--- src/rtl/filter_pump_ctrl.sv ---
// filter_pump_ctrl
//   Two-pump filter sequencer. Pump A fills the filter stage, pump B drains it.
//   A criticality vector (gated by enable) starts a fill/drain cycle; an empty
//   sensor ends each drain. Duty words ramp up softly on a shared prescaler
//   tick and drop at once when lowered. A drain watchdog latches FAULT until
//   fault_clear is pulsed.
//
// Ports
//   clk          in   system clock
//   reset_n      in   asynchronous active-low reset
//   status_data  in   per-source criticality flags, any bit set = critical
//   is_empty     in   filter stage empty (synchronous to clk)
//   enable       in   global run enable
//   fault_clear  in   single-cycle pulse, leaves FAULT
//   pwm_duty_a   out  fill pump duty (registered)
//   pwm_duty_b   out  drain pump duty (registered)
//   state_o      out  current state: STOP=0 FILLING=1 DRAINING_MIN=2
//                     DRAINING_MAX=3 STOPPING=4 FAULT=5
//   fault        out  high while in FAULT
module filter_pump_ctrl #(
    parameter int unsigned     STATUS_W             = 4,
    parameter int unsigned     PWM_W                = 8,
    parameter int unsigned     PWM_MAX              = 230,
    parameter int unsigned     PWM_MIN              = 77,
    parameter int unsigned     TIMER_W              = 33,
    parameter longint unsigned FILL_CYCLES          = 64'd6_000_000_000,
    parameter longint unsigned MIN_CYCLES           = 64'd250_000_000,
    parameter longint unsigned DRAIN_TIMEOUT_CYCLES = 64'd1_500_000_000,
    parameter int unsigned     RAMP_DIV             = 50_000,
    parameter int unsigned     RAMP_STEP            = 1
) (
    input  logic                clk,
    input  logic                reset_n,
    input  logic [STATUS_W-1:0] status_data,
    input  logic                is_empty,
    input  logic                enable,
    input  logic                fault_clear,
    output logic [PWM_W-1:0]    pwm_duty_a,
    output logic [PWM_W-1:0]    pwm_duty_b,
    output logic [2:0]          state_o,
    output logic                fault
);

    typedef enum logic [2:0] {
        ST_STOP      = 3'd0,
        ST_FILLING   = 3'd1,
        ST_DRAIN_MIN = 3'd2,
        ST_DRAIN_MAX = 3'd3,
        ST_STOPPING  = 3'd4,
        ST_FAULT     = 3'd5
    } state_e;

    localparam logic [TIMER_W-1:0] FILL_LIM = TIMER_W'(FILL_CYCLES);
    localparam logic [TIMER_W-1:0] MIN_LIM  = TIMER_W'(MIN_CYCLES);
    localparam logic [TIMER_W-1:0] WD_LIM   = TIMER_W'(DRAIN_TIMEOUT_CYCLES);

    localparam logic [PWM_W-1:0] DUTY_MAX = PWM_W'(PWM_MAX);
    localparam logic [PWM_W-1:0] DUTY_MIN = PWM_W'(PWM_MIN);
    localparam logic [PWM_W:0]   STEP_EXT = (PWM_W + 1)'(RAMP_STEP);

    localparam int unsigned      PRE_W    = (RAMP_DIV > 1) ? $clog2(RAMP_DIV) : 1;
    localparam logic [PRE_W-1:0] PRE_LAST = PRE_W'(RAMP_DIV - 1);

    state_e              state_q, state_d;
    logic [TIMER_W-1:0]  fill_q, fill_d;
    logic [TIMER_W-1:0]  min_q, min_d;
    logic [TIMER_W-1:0]  wd_q, wd_d;
    logic [PRE_W-1:0]    pre_q, pre_d;
    logic [PWM_W-1:0]    duty_a_q, duty_a_d;
    logic [PWM_W-1:0]    duty_b_q, duty_b_d;

    logic                crit;
    logic                fill_exp, min_exp, wd_exp;
    logic                in_drain;
    logic                tick;
    logic [PWM_W-1:0]    tgt_a, tgt_b;

    assign crit     = (|status_data) & enable;
    assign fill_exp = (fill_q >= FILL_LIM);
    assign min_exp  = (min_q >= MIN_LIM);
    assign wd_exp   = (wd_q >= WD_LIM);
    assign in_drain = (state_q == ST_DRAIN_MIN) || (state_q == ST_DRAIN_MAX) ||
                      (state_q == ST_STOPPING);
    assign tick     = (pre_q == PRE_LAST);

    function automatic logic [TIMER_W-1:0] sat_inc(input logic [TIMER_W-1:0] t);
        sat_inc = (t == '1) ? t : t + 1'b1;
    endfunction

    // Raise by one step per tick (clamped at target), lower or zero at once.
    function automatic logic [PWM_W-1:0] ramp_next(input logic [PWM_W-1:0] duty,
                                                   input logic [PWM_W-1:0] target,
                                                   input logic             tk);
        logic [PWM_W:0] sum;
        sum       = {1'b0, duty} + STEP_EXT;
        ramp_next = duty;
        if (target == '0) begin
            ramp_next = '0;
        end else if (target < duty) begin
            ramp_next = target;
        end else if ((target > duty) && tk) begin
            ramp_next = (sum > {1'b0, target}) ? target : sum[PWM_W-1:0];
        end
    endfunction

    // Next-state logic; case order encodes transition priority.
    always_comb begin
        state_d = state_q;
        case (state_q)
            ST_STOP: begin
                if (crit) state_d = ST_FILLING;
            end
            ST_FILLING: begin
                if (!crit)         state_d = ST_STOPPING;
                else if (fill_exp) state_d = ST_DRAIN_MIN;
            end
            ST_DRAIN_MIN: begin
                if (wd_exp)        state_d = ST_FAULT;
                else if (!crit)    state_d = ST_STOPPING;
                else if (min_exp)  state_d = ST_DRAIN_MAX;
                else if (is_empty) state_d = ST_FILLING;
            end
            ST_DRAIN_MAX: begin
                if (wd_exp)        state_d = ST_FAULT;
                else if (!crit)    state_d = ST_STOPPING;
                else if (is_empty) state_d = ST_FILLING;
            end
            ST_STOPPING: begin
                if (wd_exp)        state_d = ST_FAULT;
                else if (is_empty) state_d = ST_STOP;
            end
            ST_FAULT: begin
                if (fault_clear) state_d = ST_STOP;
            end
            default: state_d = ST_STOP;
        endcase
    end

    // Timers and prescaler. The watchdog spans all three drain states and
    // restarts whenever the stage reports empty.
    always_comb begin
        fill_d = '0;
        min_d  = '0;
        wd_d   = '0;
        pre_d  = tick ? '0 : pre_q + 1'b1;
        if (state_q == ST_FILLING)   fill_d = sat_inc(fill_q);
        if (state_q == ST_DRAIN_MIN) min_d  = sat_inc(min_q);
        if (in_drain && !is_empty)   wd_d   = sat_inc(wd_q);
    end

    // Duty targets from the registered state.
    always_comb begin
        tgt_a = '0;
        tgt_b = '0;
        case (state_q)
            ST_FILLING:   tgt_a = DUTY_MAX;
            ST_DRAIN_MIN: tgt_b = DUTY_MIN;
            ST_DRAIN_MAX: tgt_b = DUTY_MAX;
            ST_STOPPING:  tgt_b = DUTY_MAX;
            default: begin
                tgt_a = '0;
                tgt_b = '0;
            end
        endcase
        duty_a_d = ramp_next(duty_a_q, tgt_a, tick);
        duty_b_d = ramp_next(duty_b_q, tgt_b, tick);
    end

    always_ff @(posedge clk or negedge reset_n) begin
        if (!reset_n) begin
            state_q  <= ST_STOP;
            fill_q   <= '0;
            min_q    <= '0;
            wd_q     <= '0;
            pre_q    <= '0;
            duty_a_q <= '0;
            duty_b_q <= '0;
        end else begin
            state_q  <= state_d;
            fill_q   <= fill_d;
            min_q    <= min_d;
            wd_q     <= wd_d;
            pre_q    <= pre_d;
            duty_a_q <= duty_a_d;
            duty_b_q <= duty_b_d;
        end
    end

    assign pwm_duty_a = duty_a_q;
    assign pwm_duty_b = duty_b_q;
    assign state_o    = state_q;
    assign fault      = (state_q == ST_FAULT);

endmodule
--- config.mk ---
export PLATFORM = ihp-sg13g2
export DESIGN_NAME = filter_pump_ctrl
export DESIGN_NICKNAME = d
export VERILOG_FILES = /design/src/rtl/filter_pump_ctrl.sv
export SDC_FILE = /design/constraint.sdc
export NUM_CORES = 1
export LEC_CHECK = 0
export ABC_AREA = 1
export BUFFER_PORTS_ARGS = -buffer_cell sg13g2_buf_2
export CORE_ASPECT_RATIO = 0.6
export CORE_UTILIZATION = 60
export CTS_CLUSTER_DIAMETER = 100
export CTS_CLUSTER_SIZE = 6
export DETAILED_ROUTE_END_ITERATION = 8
export PLACE_DENSITY = 0.9
export SLEW_MARGIN = 10
export SYNTH_ARGS = -nofsm -noshare
export SYNTH_HDL_FRONTEND = slang
export SYNTH_SLANG_ARGS = --single-unit
--- constraint.sdc ---
create_clock -name clk -period 2.9 [get_ports clk]
set_clock_uncertainty 0.2 [all_clocks]
set_input_delay 0.145 -clock clk [delete_from_list [all_inputs] [get_ports clk]]
set_output_delay 0.145 -clock clk [all_outputs]
set_load 0.02 [all_outputs]
# Word-level counts from Yosys, hierarchy flattened
# Cells that the tools add are included.
dict set report totals {
  ram_bits 0
  n_memories 0
  romBits 0
  latch_bits 0
  ff_bits 134
  input_bits 9
  wordCells 83
  out_inout_bits 20
}
dict set report op_classes {
  multipliers 0
  reduce_logical 14
  mux 30
  eq_ne 16
  div_mod_pow 0
  add_sub_neg 6
  shift 0
  order_cmp 9
  bitwise_logic 1
}
# op n
set ops {}
lappend ops {{two-way mux 33 bit} 6}
lappend ops {{adder 33 x 1 -> 33 bit, second input constant} 3}
lappend ops {{equality test 33 bit, second input constant} 3}
lappend ops {{two-way mux 8 bit} 9}
lappend ops {{two-way mux 3 bit} 12}
lappend ops {{greater-or-equal comparator 33 x 28 -> 1 bit, second input constant} 1}
lappend ops {{greater-or-equal comparator 33 x 31 -> 1 bit, second input constant} 1}
lappend ops {{greater-or-equal comparator 33 bit, second input constant} 1}
lappend ops {{adder 8 x 1 -> 9 bit, second input constant} 2}
lappend ops {{greater-than comparator 9 x 8 -> 1 bit} 2}
lappend ops {{case mux 3 bit (6 select lines)} 1}
lappend ops {{adder 16 x 1 -> 16 bit, second input constant} 1}
lappend ops {{equality test 16 bit, second input constant} 1}
lappend ops {{greater-than comparator 8 bit} 2}
lappend ops {{logical NOT 8 bit} 2}
lappend ops {{less-than comparator 8 bit} 2}
lappend ops {{two-way mux 16 bit} 1}
lappend ops {{case mux 8 bit (2 select lines)} 1}
lappend ops {{inequality test 2 bit, second input constant} 5}
lappend ops {{equality test 3 x 2 -> 1 bit, second input constant} 2}
lappend ops {{equality test 3 bit, second input constant} 2}
lappend ops {{inequality test 3 bit, second input constant} 2}
lappend ops {{nonzero test 3 bit} 2}
lappend ops {{AND reduction 4 bit} 1}
lappend ops {{8 further kinds} 11}

# Longest topological paths before layout
# Gate-level depths: netlist (run 1).
dict set report depth {
  depth_word 8
  ltp_mapped 20
  ltp_nobuf 19
}

# Worst setup path before layout (run 1)
# Ideal clock, no wire load.
dict set report synth_path {
  path_type {register to register}
  start {register wd_q[0]}
  end {register wd_q[16]}
  synth_period_minus_slack_ns 2.404
  stages_incl_launch_ff 19
  path_slack_ns 0.496
  setup_time_ns 0.128
  arrival_ns 2.076
  required_time_ns 2.572
  cell_sequence {dfrbpq_1 -> nand3_1 -> nor2b_2 -> nand2_2 -> nor2_2 -> nand2_2 -> nor3_2 -> nand2_2 -> nor2_2 -> nand2_2 -> nor3_2 -> nand3_1 -> nor3_2 -> nand3_1 -> nor3_2 -> nand2_2 -> buf_4 -> buf_4 -> a22oi_1}
}
dict set report synth_between {
  elab_chain_len 3
}
# item line
set synth_lines {}
lappend synth_lines {{start, declared} 67} ;# logic [TIMER_W-1:0] wd_q, wd_d;
lappend synth_lines {{start signal, assigned} 182} ;# wd_q <= wd_d;
lappend synth_lines {{adder 33 x 1 -> 33 bit} 87} ;# sat_inc = (t == '1) ? t : t + 1'b1;
lappend synth_lines {{two-way mux 33 bit} 87}
lappend synth_lines {{two-way mux 33 bit} 148} ;# if (in_drain && !is_empty) wd_d = sat_inc(wd_q);
# Several ways; a longest one is shown, not always the timed one. The select of a mux whose other input is x is not followed.
# A chain may end at the register's enable or synchronous reset.

# Worst setup path after layout (run 1)
dict set report layout_path {
  start {register wd_q[0]}
  end {register wd_q[20]}
}
# Same word-level chain as after synthesis.

==> results of run 1 <==
-- sequential cells by signal, indices dropped and copies added, names as in the netlist --
| name | count |
|---|---|
| pre_q | 16 |
| pwm_duty_b | 8 |
| state_o | 3 |
| min_q | 33 |
| wd_q | 33 |
| fill_q | 33 |
| pwm_duty_a | 8 |
-- power breakdown --
part / total (mW) / internal, mW / switching (mW)
registers: 2.71 / 2.64 / 0.0701
clock network: 2.32 / 1.64 / 0.683
logic: 0.983 / 0.321 / 0.662
-- cells by family after synthesis --
kind of cell / count (synthesis)
flip-flops: 134
AO/OA/AOI/OAI: 179
buffers and inverters: 179
XOR/XNOR: 24
AND/OR/NAND/NOR: 419
multiplexers: 3
-- final cells by class --
cell class | instances | area (um^2)
flip-flops and latches | 134 | 6570
fillers | 921 | 5850
multi-input cells | 625 | 5690
clock buffers | 49 | 1500
repair buffers | 156 | 1240
inverters | 153 | 836
clock inverters | 6 | 32.7
-- metrics by stage --
stage | std cells | total power, mW | hold WS [ns]
finish | 1123 | 6.01 | 0.0638
global route | 1123 | 6.22 | 0.0830
CTS | 1057 | 5.97 | 0.0504
detailed placement | 997 | 3.63 | 0.0633
global placement | 997 | 3.60 | 0.0596
floorplan | 938 | 3.34 | 0.0420
-- repair_timing --
item                                   CTS  global route
setup buffers                            1            66
setup endpoints to repair                8            86
pin swaps                                4            21
endpoints found under the hold margin    9             0
resized for setup                        1             9
hold buffers                             4             0
-- how the worst max path moves through the flow --
| stage | end | depth (start not counted) | slack (ns) |
|---|---|---|---|
| 2_1_floorplan | wd_q[16] | 18 | 0.50 |
| 3_3_place_gp | min_q[3] | 15 | 0.23 |
| 3_5_place_dp | min_q[9] | 15 | -0.006 |
| 4_1_cts | min_q[9] | 15 | 0.01 |
| 5_1_grt | wd_q[20] | 27 | -0.10 |
| 6_report | wd_q[20] | 27 | 0.11 |
-- layer usage --
layer	track usage (%)	wire length, um	up-vias
Metal2	22.4	12100	3187
Metal3	16.0	11400	290
Metal5	0	71	-
Metal1	-	-	3530
Metal4	0.574	1550	4
-- cells in the final DEF, fill, tap and decap left out, types with 8 or more instances in the layout --
cell	Yosys	routed
buf_1	21	117
nand4_1	24	24
xnor2_1	17	17
buf_16	0	16
nand2_1	148	147
nand3_1	52	52
nor2_1	95	91
nor2b_1	8	8
a21o_1	13	13
buf_2	3	33
nor2_2	5	9
dfrbpq_1	134	132
buf_8	0	33
inv_1	151	157
nand2_2	7	8
a21oi_1	49	49
nand2b_1	22	22
nor3_1	33	31
a22oi_1	18	18
nor3_2	12	14
o21ai_1	98	98
==> flow_summary.ini, run 1 <==
[outcome]
status = finished, violations left
violations = fanout limit

[global_routing]
grt_pass1_vias = 6789
grt.overflow.total = 0
grt_pass1_wl_um = 39300
grt_start_max_net_pins = 17
antenna_found_initial = 0
track_usage_pct = 9.54

[synthesis]
synth_mux_area_share_pct = 0.410
synth-seq-cells = 134
synth_cells = 938
syn_area_um2 = 13300
yosys.area.top_type = dfrbpq_1
synth_top_cell_area_share_pct = 49.5
synthTopCellsByArea = dfrbpq_1, nand2_1, o21ai_1
synth_xor_area_share_pct = 2.63
synth_comb_area_leader = simple AND/OR/NAND/NOR gates
synth_nets = 947
yosys.area_share.simple_pct = 26.7
synth_commonest_cells = inv_1, nand2_1, dfrbpq_1
synth_compound_area_share_pct = 12.9
syn_area_per_cell_um2 = 14.1
yosysMostFrequentCell = inv_1
ys.flop_type = dfrbpq_1
synth.distinct_cells = 31
yosysWarnings = 1
seq_area_frac_synth_pct = 49.5

[critical_path]
cp-startpoint = wd_q[0]
cpMostUsedCell = buf_1
end_kind = flip-flop
crit_buf_inv = 13
rrSetupSlack_ns = 0.11
path_max_fanout = 4
critical_path_class = reg -> reg
r2r_end = wd_q[20]
critPathArrivalTime_ns = 2.83
start_kind = flip-flop
cp.required_ns = 2.94
reg2reg_depth = 27
r2r_start = wd_q[0]
crit_family = simple AND/OR/NAND/NOR gates
critPathSlowestCell = nand3_1
critical-path-max-stage-delay_ns = 0.21

[run]
cap_violations = 0

[sta]
worstMarginPinSlew_ns = 0.542
fin_tns_setup_ns = 0
finalSetupViolCount = 0
period_share_pct = 96.3
fin_ws_ns = 0.107
drv_slew = 0
timing.fmax_mhz = 358
maxSlewHeadroom_pct = 78.4
hold_viol = 0
drv_fanout = 1
min_period_ns = 2.79

[floorplanning]
core_area_um2 = 21700
die_w_um = 227
num_rows = 30
tap_cells = 0
dieArea_um2 = 34100
io_pins = 29
initial_core_util_pct = 61.1
die_h_um = 150

[power]
p_leak_nw = 480
p_per_area_nw_per_um2 = 379
ir_drop_mv = 6.13

[detailed_routing]
drc = 0
num_vias = 7011
via_per_inst = 6.24
ant_nets = 0
wl_per_cell_um = 22.4
first_pass_iters = 5
wl_um = 25100
drt_iter0_drc = 408

[worst_hold_path]
worst_hold_path.endpoint = pre_q[0]
hp-class = reg -> reg
hold_start = pre_q[0]
holdPathStages = 1

[finish]
design_area_um2 = 15900
postLayoutCoreUtil_pct = 73.1
fin_nets = 1128
syn2layout_area_growth_pct = 19.7
drive_above_1_share_pct = 10.7
diodes = 0

[clock_network]
clockBufferDepth = 3
clock-sinks = 134
tritoncts = built
root_buffer = buf_8
clk_pin_slew_ns = 0.03
cts-htree-levels = 5
insertion_delay_ns = 0.36
numCtsBuffers = 49

[placed_design]
place_area_um2 = 13700
place_ws_ns = -0.00599
dp_hpwl_um = 17000
finalWeightedCongestion = 0.484
port_buffers = 28
(Power assumes the default switching activity.)
==> run 2: changes to the inputs <==
- GPL_TIMING_DRIVEN: not set -> 0
- clock period: 2.9 -> 3.05 ns (I/O delays scaled with it)
==> flow_summary.ini, run 2 (same netlist as run 1, synthesis figures left out) <==
[outcome]
status = finished, violations left
violations = fanout limit

[finish]
regArea_um2 = 6560
reg_top3 = fill_q (33), min_q (33), wd_q (33)
layout_commonest_cell = inv_1
syn2layout_area_growth_pct = 18.4
multi_input_area_um2 = 5690
drive_above_1_share_pct = 11.5
diodes = 0
final_cell_mix = inv_1, nand2_1, dfrbpq_1, o21ai_1, nor2_1
fin_nets = 1105
fillers = 943

[floorplanning]
die_w_um = 227
num_rows = 30
initial_core_util_pct = 61.1
dieArea_um2 = 34100
io_pins = 29
tap_cells = 0
core_area_um2 = 21700
die_h_um = 150

[worst_hold_path]
hp-class = in -> reg

[global_routing]
grt_pass1_wl_um = 42200
grt_start_max_net_pins = 17
track_usage_pct = 10.4
grt_pass1_vias = 6857
grt.overflow.total = 0
antenna_found_initial = 0

[power]
ir_drop_mv = 7.12
p_per_area_nw_per_um2 = 366
p_leak_nw = 483
power.total_mw = 5.75

[sta]
drv_slew = 0
worstMarginPinSlew_ns = 0.580
drv_fanout = 1
fin_tns_setup_ns = 0
min_period_ns = 2.89
period_share_pct = 94.6
fin_ws_ns = 0.164
finalSetupViolCount = 0
timing.fmax_mhz = 346
maxSlewHeadroom_pct = 76.9
hold_viol = 0

[critical_path]
path_max_fanout = 8
critical-path-max-stage-delay_ns = 0.26
critPathSlowestCell = dfrbpq_1
cp.required_ns = 3.07
start_kind = flip-flop
critPathArrivalTime_ns = 2.91
crit_buf_inv = 4
cp_cell_sequence = nand2_1, nor2_1, inv_1, nor2_1, nand2_1, xnor2_1, nand4_1, o21ai_1, inv_1, o21ai_1, nand2_1, nand2_1, o21ai_1, nand2_1, o21ai_1, o21ai_1, buf_1, buf_2, nand3_1, o21ai_1
cpMostUsedCell = o21ai_1
critical_path_class = reg -> reg
crit_family = simple AND/OR/NAND/NOR gates
end_kind = flip-flop

[placed_design]
place_ws_ns = -0.141
dp_hpwl_um = 18200
port_buffers = 28
finalWeightedCongestion = 0.478

[clock_network]
root_buffer = buf_8
insertion_delay_ns = 0.36
cts-htree-levels = 5
numCtsBuffers = 49
clock-sinks = 134
clk_pin_slew_ns = 0.02
tritoncts = built
clockBufferDepth = 3

[detailed_routing]
num_vias = 7066
first_pass_iters = 4
drc = 0
wl_per_cell_um = 24.3
drt_iter0_drc = 682
via_per_inst = 6.42
ant_nets = 0
wl_um = 26700

[run]
cap_violations = 0
-- run 2: timing repair --
action | in CTS | in global routing
gates resized for setup | 1 | 13
endpoints found under the hold margin | 2 | 0
setup endpoints to repair | 16 | 86
hold buffers | 3 | 0
setup buffers | 1 | 31
pin swaps | 1 | 18
-- run 2: path summary, 6_finish.rpt --
| kind | end | from | slack [ns] | cells past startpoint |
|---|---|---|---|---|
| worst max-delay path | pwm_duty_a[3] | pwm_duty_a[1] | 0.16 | 20 |
| worst min-delay path | state_o[1] | fault_clear | 0.06 | 6 |
| worst max register to register | pwm_duty_a[3] | pwm_duty_a[1] | 0.16 | 20 |
| worst min register to register | pre_q[0] | pre_q[0] | 0.07 | 1 |
| max in group asynchronous | min_q[13] | reset_n | 1.93 | 5 |
| min in group asynchronous | pwm_duty_a[6] | reset_n | 0.13 | 3 |
-- run 2: metal layers --
metal | global-route usage, % | wire length [um] | up-vias
Metal1 | - | - | 3488
Metal2 | 25.9 | 13100 | 3240
Metal3 | 16.7 | 11900 | 333
Metal4 | 0.267 | 1680 | 5
Metal5 | 0 | 69 | -
-- run 2: area by class of cell --
cell class,count,share of cell area (%)
repair buffers,107,5.56
clock buffers,49,9.58
plain buffers,26,1.33
inverters,153,5.33
clock inverters,6,0.208
flip-flops and latches,134,41.8
multi-input cells,625,36.2
-- run 2: power breakdown --
| part | internal (mW) | switching [mW] |
|---|---|---|
| logic | 0.310 | 0.671 |
| clock network | 1.56 | 0.646 |
| registers | 2.51 | 0.0578 |
| total | 4.38 | 1.37 |
-- run 2: metrics by stage --
stage          util [%]  hold slack, ns  std cells  cell area, um^2
2_1_floorplan         -          0.0478        938            13300
3_3_place_gp       62.2          0.0587        966            13500
3_5_place_dp       63.7          0.0662       1010            13800
4_1_cts            71.1          0.0623       1069            15400
5_1_grt            72.3          0.0941       1100            15700
6_report           72.3          0.0588       1100            15700
-- run 2: worst register-to-register path, delay by kind of cell (launching register included) --
| family | cells | stage delay [ns] |
|---|---|---|
| simple gates | 9 | 1.02 |
| buf+inv | 4 | 0.57 |
| flops | 1 | 0.26 |
| xor+xnor | 1 | 0.14 |
| compound gates | 6 | 0.56 |
==> run 3: changes to the inputs <==
- CORE_ASPECT_RATIO: 0.6 -> 1.1
- SLEW_MARGIN: 10 -> 20
==> flow_summary.ini, run 3 (same netlist as run 1, synthesis figures left out) <==
[outcome]
status = finished, violations left
violations = fanout limit

[critical_path]
cp.required_ns = 3.09
critical-path-max-stage-delay_ns = 0.21
critical_path_class = reg -> reg
crit_buf_inv = 3
path_max_fanout = 8
critPathSlowestCell = dfrbpq_1
critPathArrivalTime_ns = 2.89
start_kind = flip-flop
cpMostUsedCell = nand4_1
end_kind = flip-flop
crit_family = simple AND/OR/NAND/NOR gates
cp_cell_sequence = nand3_1, nor3_2, nand4_1, nor3_2, nand4_1, buf_2, nor3_2, nand4_1, nor3_1, nand4_1, nor3_1, nand4_1, buf_1, buf_1, nand2_1

[finish]
postLayoutCoreUtil_pct = 73.0
diodes = 0
reg_top3 = fill_q (33), min_q (33), wd_q (33)
regArea_um2 = 6560
layout_commonest_cell = inv_1
final_cell_mix = inv_1, nand2_1, dfrbpq_1, o21ai_1, nor2_1
fillers = 882
fin_nets = 1091
design_area_um2 = 15600
syn2layout_area_growth_pct = 17.5
drive_above_1_share_pct = 11.1
multi_input_area_um2 = 5690

[power]
clock_power_share_pct = 38.6
p_int_mw = 4.36
p_per_area_nw_per_um2 = 365
ir_drop_mv = 5.31
combPwrFrac_pct = 16.3
switchingPower_mw = 1.32
p_leak_nw = 476
swShare_pct = 23.3
pwr-share-seq_pct = 45.1

[detailed_routing]
via_per_inst = 6.35
wl_um = 24700
drc = 0
drt_iter0_drc = 502
num_vias = 6899
ant_nets = 0
wl_per_cell_um = 22.7
first_pass_iters = 4

[sta]
maxSlewHeadroom_pct = 74.4
min_period_ns = 2.85
finalSetupViolCount = 0
timing.fmax_mhz = 351
hold_ws_ns = 0.0415
hold_viol = 0
drv_slew = 0
drv_fanout = 1
period_share_pct = 93.4
fin_ws_ns = 0.202
worstMarginPinSlew_ns = 0.642

[placed_design]
dp_hpwl_um = 16900
place_area_um2 = 13800
place_ws_ns = -0.136
port_buffers = 28
finalWeightedCongestion = 0.512

[global_routing]
grt.overflow.total = 0
grt_pass1_vias = 6596
track_usage_pct = 9.89
grt_start_max_net_pins = 17
grt_pass1_wl_um = 39600
antenna_found_initial = 0

[floorplanning]
io_pins = 29
tap_cells = 0
initial_core_util_pct = 62.2
core_area_um2 = 21300
dieArea_um2 = 33800
die_h_um = 191
num_rows = 40
die_w_um = 177

[clock_network]
numCtsBuffers = 49
root_buffer = buf_8
clock-sinks = 134
insertion_delay_ns = 0.37
tritoncts = built
cts-htree-levels = 5
clockBufferDepth = 3
clk_pin_slew_ns = 0.03

[run]
cap_violations = 0

[worst_hold_path]
hp-class = in -> reg
run 3: cell count changes in the layout (fill, tap and decap cells not counted):
cell and delta:
buf_1 -8, buf_2 -4, dlygate4sd3_1 -2, nor2_1 +1
nor2_2 -1, nor2b_1 +1, nor2b_2 -1, nor3_1 -1
nor3_2 +1
run 3: path summary, 6_finish.rpt:
path,endpoint,start,slack (ns),depth (start not counted)
worst min register to register,pre_q[1],pre_q[1],0.08,1
worst min-delay path,state_o[1],enable,0.04,6
min in group asynchronous,wd_q[31],reset_n,0.09,3
max in group asynchronous,pwm_duty_b[0],reset_n,1.77,6
worst max-delay path,min_q[29],min_q[0],0.20,15
worst max register to register,min_q[29],min_q[0],0.20,15
run 3: metrics by stage:
| step | power [mW] | setup TNS, ns | cells |
|---|---|---|---|
| finish | 5.69 | 0 | 1086 |
| detailed placement | 3.47 | -0.892 | 1010 |
| floorplan | 3.17 | 0 | 938 |
| global placement | 3.41 | 0 | 966 |
| global route | 5.89 | -0.613 | 1086 |
| CTS | 5.68 | 0 | 1069 |
run 3: tightest hold or removal path, stage by stage:
cell and delay, ns:
buf_2 0.06, nand2_1 0.11, nor2_1 0.08, inv_1 0.04, o21ai_1 0.05, and2_1 0.07
run 3: power groups by stage:
| stage | combinational [mW] | clock [mW] | sequential [mW] |
|---|---|---|---|
| 6_report | 0.930 | 2.20 | 2.56 |
| 2_1_floorplan | 0.571 | 0 | 2.60 |
| 4_1_cts | 0.915 | 2.21 | 2.56 |
| 5_1_grt | 1.02 | 2.30 | 2.57 |
| 3_5_place_dp | 0.895 | 0 | 2.58 |
| 3_3_place_gp | 0.830 | 0 | 2.58 |
run 3: area by class of cell:
| class | count | share of cell area [%] |
|---|---|---|
| Sequential cell | 134 | 42.1 |
| Multi-Input combinational cell | 625 | 36.5 |
| Clock buffer | 49 | 9.65 |
| Inverter | 153 | 5.37 |
| Timing Repair Buffer | 93 | 4.77 |
| Buffer | 26 | 1.35 |
| Clock inverter | 6 | 0.210 |
run 3: per-layer routing:
metal   wire length (um)  track usage [%]
Metal5                50           0.0316
Metal4              1820            0.120
Metal3              9800             14.2
Metal2             13000             26.6
run 3: timing repair:
item / CTS / global route
endpoints found under the hold margin: 1 / 0
setup buffers: 3 / 17
setup endpoints to repair: 32 / 63
pin swaps: 3 / 14
gates cloned: 0 / 0
hold buffers: 1 / 0
resized for setup: 2 / 10
